<file path="config.mk">
export PLATFORM = asap7
export DESIGN_NAME = opu_accumulator
export DESIGN_NICKNAME = d
export VERILOG_FILES = /design/src/rtl/opu_accumulator.sv
export SDC_FILE = /design/constraint.sdc
export NUM_CORES = 1
export LEC_CHECK = 0
export ABC_CLOCK_PERIOD_IN_PS = 573
export BUFFER_PORTS_ARGS = -buffer_cell BUFx2_ASAP7_75t_R
export CORE_ASPECT_RATIO = 0.9
export CORE_MARGIN = 0.75
export CORE_UTILIZATION = 55
export CORNER = TC
export DETAILED_ROUTE_END_ITERATION = 8
export PLACE_DENSITY_LB_ADDON = 0.05
export SYNTH_ARGS = -nofsm -noshare
export SYNTH_HDL_FRONTEND = slang
export SYNTH_SLANG_ARGS = --single-unit
export TNS_END_PERCENT = 5
</file>
<file path="constraint.sdc">
# times in ps, capacitances in fF
create_clock -name clk -period 573 [get_ports clk]
set_input_delay 114.6 -clock clk [delete_from_list [all_inputs] [get_ports clk]]
set_output_delay 114.6 -clock clk [all_outputs]
set_load 0.5 [all_outputs]
</file>
<file path="src/rtl/opu_accumulator.sv">
// opu_accumulator: accumulates packed signed products (2x16-bit or 4x8-bit lanes) into ACC_W-bit lanes.
// Optional macro OPU_ACC_SAT_EN selects clamping lane adders with an out_sat report; default is wrapping.
module opu_accumulator #(
    parameter int ACC_W = 24
) (
    input  logic               clk,
    input  logic               reset,
    input  logic [31:0]        in_p,
    input  logic               in_mode,
    input  logic               in_valid,
    input  logic               in_last,
    output logic               in_ready,
    output logic [4*ACC_W-1:0] out_acc,
    output logic               out_mode,
    output logic [7:0]         out_cnt,
    output logic               out_sat,
    output logic               out_valid,
    input  logic               out_ready
);

    typedef enum logic {GROUP_IDLE, GROUP_ACC} state_t;

    state_t           state;
    logic [ACC_W-1:0] acc  [4];
    logic [ACC_W-1:0] lane [4];
    logic [ACC_W-1:0] sum  [4];
    logic [7:0]       cnt;
    logic [7:0]       cnt_next;
    logic             mode_q;
    logic             cur_mode;
    logic             accept;

    assign in_ready = !out_valid || out_ready;
    assign accept   = in_valid && in_ready;
    // The first beat of a group decides the packing; later beats reuse the latched mode.
    assign cur_mode = (state == GROUP_IDLE) ? in_mode : mode_q;
    assign cnt_next = (cnt == 8'd255) ? cnt : cnt + 8'd1;

    always_comb begin
        for (int i = 0; i < 4; i++) begin
            lane[i] = '0;
        end
        if (cur_mode) begin
            for (int i = 0; i < 4; i++) begin
                lane[i] = {{(ACC_W-8){in_p[8*i+7]}}, in_p[8*i +: 8]};
            end
        end else begin
            lane[0] = {{(ACC_W-16){in_p[15]}}, in_p[15:0]};
            lane[1] = {{(ACC_W-16){in_p[31]}}, in_p[31:16]};
        end
    end

`ifdef OPU_ACC_SAT_EN
    logic [ACC_W:0] wide [4];
    logic           beat_sat;
    logic           group_sat;
    logic           sat_q;

    // One guard bit per lane: overflow shows up as the top two bits disagreeing.
    always_comb begin
        beat_sat = 1'b0;
        for (int i = 0; i < 4; i++) begin
            wide[i] = {acc[i][ACC_W-1], acc[i]} + {lane[i][ACC_W-1], lane[i]};
            sum[i]  = wide[i][ACC_W-1:0];
            if (wide[i][ACC_W] != wide[i][ACC_W-1]) begin
                sum[i]   = wide[i][ACC_W] ? {1'b1, {(ACC_W-1){1'b0}}} : {1'b0, {(ACC_W-1){1'b1}}};
                beat_sat = 1'b1;
            end
        end
    end

    assign group_sat = sat_q || beat_sat;

    always_ff @(posedge clk) begin
        if (reset) begin
            sat_q   <= 1'b0;
            out_sat <= 1'b0;
        end else if (accept) begin
            if (in_last) begin
                sat_q   <= 1'b0;
                out_sat <= group_sat;
            end else begin
                sat_q   <= group_sat;
            end
        end
    end
`else
    always_comb begin
        for (int i = 0; i < 4; i++) begin
            sum[i] = acc[i] + lane[i];
        end
    end

    assign out_sat = 1'b0;
`endif

    // A completing beat loads the result registers and clears the group in the same edge,
    // so a fresh group can start on the very next cycle.
    always_ff @(posedge clk) begin
        if (reset) begin
            state     <= GROUP_IDLE;
            for (int i = 0; i < 4; i++) begin
                acc[i] <= '0;
            end
            cnt       <= 8'd0;
            mode_q    <= 1'b0;
            out_acc   <= '0;
            out_mode  <= 1'b0;
            out_cnt   <= 8'd0;
            out_valid <= 1'b0;
        end else begin
            if (out_valid && out_ready) begin
                out_valid <= 1'b0;
            end
            if (accept) begin
                if (in_last) begin
                    for (int i = 0; i < 4; i++) begin
                        out_acc[i*ACC_W +: ACC_W] <= sum[i];
                        acc[i]                    <= '0;
                    end
                    out_mode  <= cur_mode;
                    out_cnt   <= cnt_next;
                    out_valid <= 1'b1;
                    cnt       <= 8'd0;
                    mode_q    <= 1'b0;
                    state     <= GROUP_IDLE;
                end else begin
                    for (int i = 0; i < 4; i++) begin
                        acc[i] <= sum[i];
                    end
                    cnt    <= cnt_next;
                    mode_q <= cur_mode;
                    state  <= GROUP_ACC;
                end
            end
        end
    end

endmodule

</file>
==> results of run 1 <==
-- synth_stat cells (20+ instances only) --
| library cell | number |
|---|---|
| AND2x2 | 72 |
| AND3x1 | 57 |
| AND4x1 | 39 |
| AO21x1 | 124 |
| AO22x1 | 38 |
| AO32x1 | 20 |
| AOI21x1 | 35 |
| BUFx2 | 136 |
| DFFHQNx1 | 212 |
| INVx1 | 220 |
| NAND2x1 | 67 |
| NOR2x1 | 48 |
| OA211x2 | 35 |
| OA21x2 | 80 |
| OAI21x1 | 56 |
| OAI22x1 | 138 |
| OR2x2 | 29 |
| OR3x1 | 63 |
| OR4x1 | 21 |
| XNOR2x2 | 150 |
-- metal layers --
| metal | up-vias | GRT usage [%] |
|---|---|---|
| M1 | 6410 | - |
| M2 | 9427 | 31.9 |
| M3 | 965 | 24.3 |
| M4 | 113 | 1.91 |
| M5 | 0 | 1.73 |
| M6 | 0 | 0 |
| M7 | - | 0 |
-- critical path, cell delays in order (launching register included) --
cell	delay (ps)
DFFHQNx1	67
OR2x2	50
AND2x4	30
OR3x1	35
FAx1	30
INVx1	23
AO221x1	34
OA222x2	35
AO22x2	34
AO211x2	30
AO21x1	29
OR4x1	39
OA31x2	29
XNOR2x2	31
OAI22x1	16
-- state kept, by name (all words and copies together) (netlist names) --
| register | cells |
|---|---|
| cnt | 8 |
| out_valid | 1 |
| acc | 96 |
| state | 1 |
| out_mode | 1 |
| mode_q | 1 |
| out_acc | 96 |
| out_cnt | 8 |
-- where the power goes --
part	total, mW	leakage (nW)	switching (mW)	internal (mW)
sequential	0.553	46.9	0.0527	0.500
combinational	0.479	161	0.238	0.241
clock	0.358	8.52	0.160	0.198
-- layout make-up --
class / count / share of cell area (%)
multi-input cells: 1221 / 60.1
flip-flops and latches: 212 / 25.8
repair buffers: 183 / 6.04
inverters: 221 / 4.03
clock buffers: 22 / 2.25
well taps: 142 / 1.72
clock inverters: 2 / 0.0790
tie cells: 1 / 0.0182
-- worst max-delay path by stage --
stage,to
2_1_floorplan,out_acc[68]
3_3_place_gp,acc[2][12]
3_5_place_dp,acc[2][12]
4_1_cts,out_acc[68]
5_1_grt,out_acc[68]
6_report,out_acc[68]
-- logic make-up after synthesis --
family / after synthesis
adder cells (fa/ha/maj): 22
other: 1
flip-flops: 212
buffers and inverters: 370
AND/OR/NAND/NOR: 437
XOR/XNOR: 169
AO/OA/AOI/OAI: 593
==> metrics.md, run 1 <==
| Metric | Value |
|---|---|
| Status | `completed` |
| Worst Hold End | `acc[1][23]` |
| Netlist Area Pre-Place | `227 um^2` |
| YS warnings | `1` |
| Drt total wl | `5050 um` |
| Clock Sinks | `212` |
| RSZ-0062 raised after global routing | `false` |
| Most frequent cells in the layout | `INVx1, DFFHQNx1, XNOR2x2` |
| Total track usage | `12.3%` |
| Register Area | `61.8 um^2` |
| Slew Limit Fails | `0` |
| Sequential fraction of the synthesis area | `27.2%` |
| Worst EP required | `633 ps` |
| CP Launch Type | `flip-flop` |
| Initial Util | `55.4%` |
| Power Dens Cells | `5790 nW/um^2` |
| Crit path max fanout | `16` |
| Core box area | `410 um^2` |
| Gr ovfl total | `0` |
| Min-delay worst type | `flip-flop to flip-flop` |
| Largest net degree at the start of global routing | `52` |
| DR pass1 iterations | `4` |
| Share of the synthesized area in the top cell type | `27.2%` |
| Post-CTS Resized | `0` |
| Leading area contributor after synthesis | `DFFHQNx1` |
| DRC | `0` |
| I/O pin count | `146` |
| Post-synthesis simple-gate area fraction | `18.0%` |
| Setup Total Neg Slack | `0 ps` |
| Area Growth Syn to Fin | `5.75%` |
| Hold path depth | `1` |
| Final ANT Viol Nets | `0` |
| Fin crit period | `539 ps` |
| CTS tree | `built` |
| Main combinational cell family by area after synthesis | `compound AO/OA/AOI/OAI gates` |
| Number of buffers created by CTS | `14` |
| Initial DRC count | `373` |
| Top cells by area, synth | `DFFHQNx1, XNOR2x2, OAI22x1, AO21x1, BUFx2` |
| Reg2reg setup slack | `34 ps` |
| Slew margin rel. | `42.8%` |
| Synthesized area per cell | `0.126 um^2` |
| Post-DP Area | `234 um^2` |
| # fillers | `2,226` |
| Multi-input gate area | `144 um^2` |
| Compound-Gate Fraction of Synth Area | `32.1%` |
| Hold Startpoint | `acc[1][23]` |
| Post-CTS Setup Bufs | `0` |
| Top Metal Used | `M5` |
| Final total power | `1.39 mW` |
| M3 routed WL | `2380 um` |
| #FFs+latches synth | `212` |
| WHS | `51.8 ps` |
| Ant. Diodes | `0` |
| Clock Skew | `7.41 ps` |
| Vias per inst | `8.44` |
| Clock slew at reported path FFs | `17 ps` |
| Dpl cells | `1,980` |
| Port bufs | `144` |
| Worst path arrival time | `599 ps` |
| Final count of hold timing violations | `0` |
| Max Fclk | `1850 MHz` |
| Die Y | `20.8 um` |
| Hold buffer count at CTS | `0` |
| Final instance area | `240 um^2` |
| # rows | `71` |
| Worst R2R Start | `mode_q` |
| FF-to-FF path depth | `14` |
| Static Leak | `216 nW` |
| Die ar. | `476 um^2` |
| Avg WL per Cell | `2.52 um` |
| HPWL after DPL | `3750 um` |
| Final setup violation count | `0` |
| Commonest non-fill, non-tap cell in the layout | `INVx1` |
| Nets | `1,896` |
| Non-filler instance count after layout | `2,004` |
| Maximum vdd drop | `3.84 mV` |
| Adder-cell area share of the yosys netlist | `1.40%` |
| Path type of the worst setup path | `flip-flop to flip-flop` |
| Clock Latency Late Sink | `83 ps` |
| Critical Path Start | `mode_q` |
| Max cap viols | `0` |
| Pre-CTS setup slack | `20.5 ps` |
| Synth cell types | `47` |
| Worst setup margin | `33.7 ps` |
| Synth Instances | `1,804` |
| CTS root buf | `BUFx8` |
| H-tree depth | `1` |
| Worst setup EP type | `flip-flop` |
| RePlAce Congestion | `0.585` |
| Vias in the first global route | `14,900` |
| Detail Route M4 WL | `443 um` |
| Slew @ Worst Pin | `183 ps` |
| Die Wd | `22.9 um` |
| Clock Path Buffers | `3` |
| First-pass GRT wire length | `7780 um` |
| Via count | `16,900` |
| Worst R2R End | `out_acc[68]` |
| Ys flop type | `DFFHQNx1` |
| Wl on M2 | `2120 um` |
| Net Count, Synth | `1,846` |
| Share of post-route cells with drive strength above 1 | `34.9%` |
| FFs w/ async S/R, synth | `0%` |
| Xor and xnor fraction of the mapped netlist area | `12.0%` |
| Fin util | `58.6%` |
| Fin crit share | `94.1%` |
Power figures use the tool's default switching activity.
==> run 2: changes to the inputs <==
--- a/config.mk
+++ b/config.mk
@@ -7,7 +7,6 @@
 export LEC_CHECK = 0
 export ABC_CLOCK_PERIOD_IN_PS = 573
 export BUFFER_PORTS_ARGS = -buffer_cell BUFx2_ASAP7_75t_R
-export CORE_ASPECT_RATIO = 0.9
 export CORE_MARGIN = 0.75
 export CORE_UTILIZATION = 55
 export CORNER = TC
==> run 2 against run 1 <==
  * Global-route usage rose by 0.22 points
  * Cell count rose by 1.6%
  * Sequential power barely moved
  * Combinational power barely moved
  * Maximum frequency rose by 0.81%
  * Non-clock buffer count rose by 2
  * Clock power rose by 2%
  * Critical path type unchanged
  * Critical endpoint unchanged
==> metrics.md, run 2 (synthesis results as in run 1) <==
| Metric | Value |
|---|---|
| Commonest non-fill, non-tap cell in the layout | `INVx1` |
| Nets | `1,911` |
| Port bufs | `144` |
| First-pass GRT wire length | `7880 um` |
| Crit path max fanout | `14` |
| Register Area | `61.8 um^2` |
| Post-CTS Setup Bufs | `0` |
| Clock slew at reported path FFs | `16 ps` |
| Core box area | `411 um^2` |
| Share of post-route cells with drive strength above 1 | `35.7%` |
| Max cap viols | `0` |
| Vias per inst | `8.27` |
| HPWL after DPL | `3760 um` |
| Final ANT Viol Nets | `0` |
| Fin crit period | `535 ps` |
| Max Fclk | `1870 MHz` |
| Slew @ Worst Pin | `163 ps` |
| Total track usage | `12.6%` |
| Die Wd | `21.8 um` |
| Area Growth Syn to Fin | `6.28%` |
| RePlAce Congestion | `0.590` |
| Final setup violation count | `0` |
| Status | `completed` |
| Clock Path Buffers | `3` |
| Number of buffers created by CTS | `27` |
| Initial DRC count | `266` |
| Most frequent cells in the layout | `INVx1, DFFHQNx1, BUFx2` |
| CTS tree | `built` |
| Static Leak | `217 nW` |
| Fin util | `58.7%` |
| RSZ-0062 raised after global routing | `false` |
| Via count | `16,800` |
| Initial Util | `55.2%` |
| Worst setup EP type | `flip-flop` |
| Slew Limit Fails | `0` |
| Fin crit share | `93.4%` |
| # fillers | `2,276` |
| Ant. Diodes | `0` |
| Final count of hold timing violations | `0` |
| Power Dens Cells | `5780 nW/um^2` |
| CP Launch Type | `flip-flop` |
| Biggest regs | `acc (96), out_acc (96)` |
| Die ar. | `476 um^2` |
| I/O pin count | `146` |
| Largest net degree at the start of global routing | `44` |
| Clock Latency Late Sink | `104 ps` |
| Worst path arrival time | `620 ps` |
| Multi-input gate area | `144 um^2` |
| Hold buffer count at CTS | `0` |
| CTS root buf | `BUFx4` |
| # rows | `75` |
| Vias in the first global route | `15,200` |
| Slew margin rel. | `49.0%` |
| Avg WL per Cell | `2.51 um` |
| Clock Skew | `8.32 ps` |
| Clock Sinks | `212` |
| Path type of the worst setup path | `flip-flop to flip-flop` |
| Die Y | `21.8 um` |
| Drt total wl | `5120 um` |
| DR pass1 iterations | `4` |
| Maximum vdd drop | `2.23 mV` |
| Non-filler instance count after layout | `2,036` |
| Dpl cells | `1,990` |
| DRC | `0` |
| Gr ovfl total | `0` |
| Post-CTS Resized | `0` |
| Min-delay worst type | `primary input to flip-flop` |
| Worst EP required | `658 ps` |
| H-tree depth | `1` |
[run 2: where the power goes]
group	internal, mW	switching (mW)	total, mW
Sequential	0.500	0.0529	0.553
Combinational	0.241	0.237	0.478
Clock	0.204	0.160	0.364
Total	0.945	0.450	1.40
[run 2: metal layers]
layer  global-route usage, %  wire (um)
M3                      26.1       2500
M5                      2.29        117
M4                      2.36        470
M6                         0          0
M2                      30.0       2020
M7                         0          0
[run 2: final timing paths]
path | start | to | slack, ps | depth (start not counted)
max reg2reg | state | out_acc[68] | 38 | 14
max | state | out_acc[68] | 38 | 14
min reg2reg | out_acc[81] | out_acc[81] | 52 | 1
min | reset | acc[2][2] | 43 | 2
[run 2: layout make-up]
type                            count  share of cell area, %
Timing Repair Buffer              185                   6.06
Inverter                          221                   4.01
Clock inverter                      1                 0.0302
Sequential cell                   212                   25.6
Tap cell                          150                   1.81
Clock buffer                       45                   2.65
Tie cell                            1                 0.0181
Multi-Input combinational cell   1221                   59.8
[run 2: per-stage QoR]
| stage | area, um^2 | worst slack, ps | hold slack (ps) | total power, mW | setup TNS (ps) |
|---|---|---|---|---|---|
| 6_report | 241 | 38.0 | 42.5 | 1.40 | 0 |
| 5_1_grt | 241 | 25.5 | 33.5 | 1.44 | 0 |
| 4_1_cts | 241 | 40.7 | 37.8 | 1.40 | 0 |
| 3_5_place_dp | 235 | 12.8 | 52.1 | 1.04 | 0 |
| 3_3_place_gp | 235 | 17.0 | 51.2 | 1.04 | 0 |
| 2_1_floorplan | 228 | -3.67 | 50.2 | 0.984 | -6.15 |
[run 2: worst max-delay path, cell delays in order (launching register included)]
cell and delay, ps:
DFFHQNx1 69, OR2x2 52, AND2x4 29, OR3x1 35
FAx1 30, INVx1 22, AO221x1 34, OA222x2 35
AO22x2 34, AO211x2 31, AO21x1 30, OR4x1 39
OA31x2 28, XNOR2x2 31, OAI22x1 15
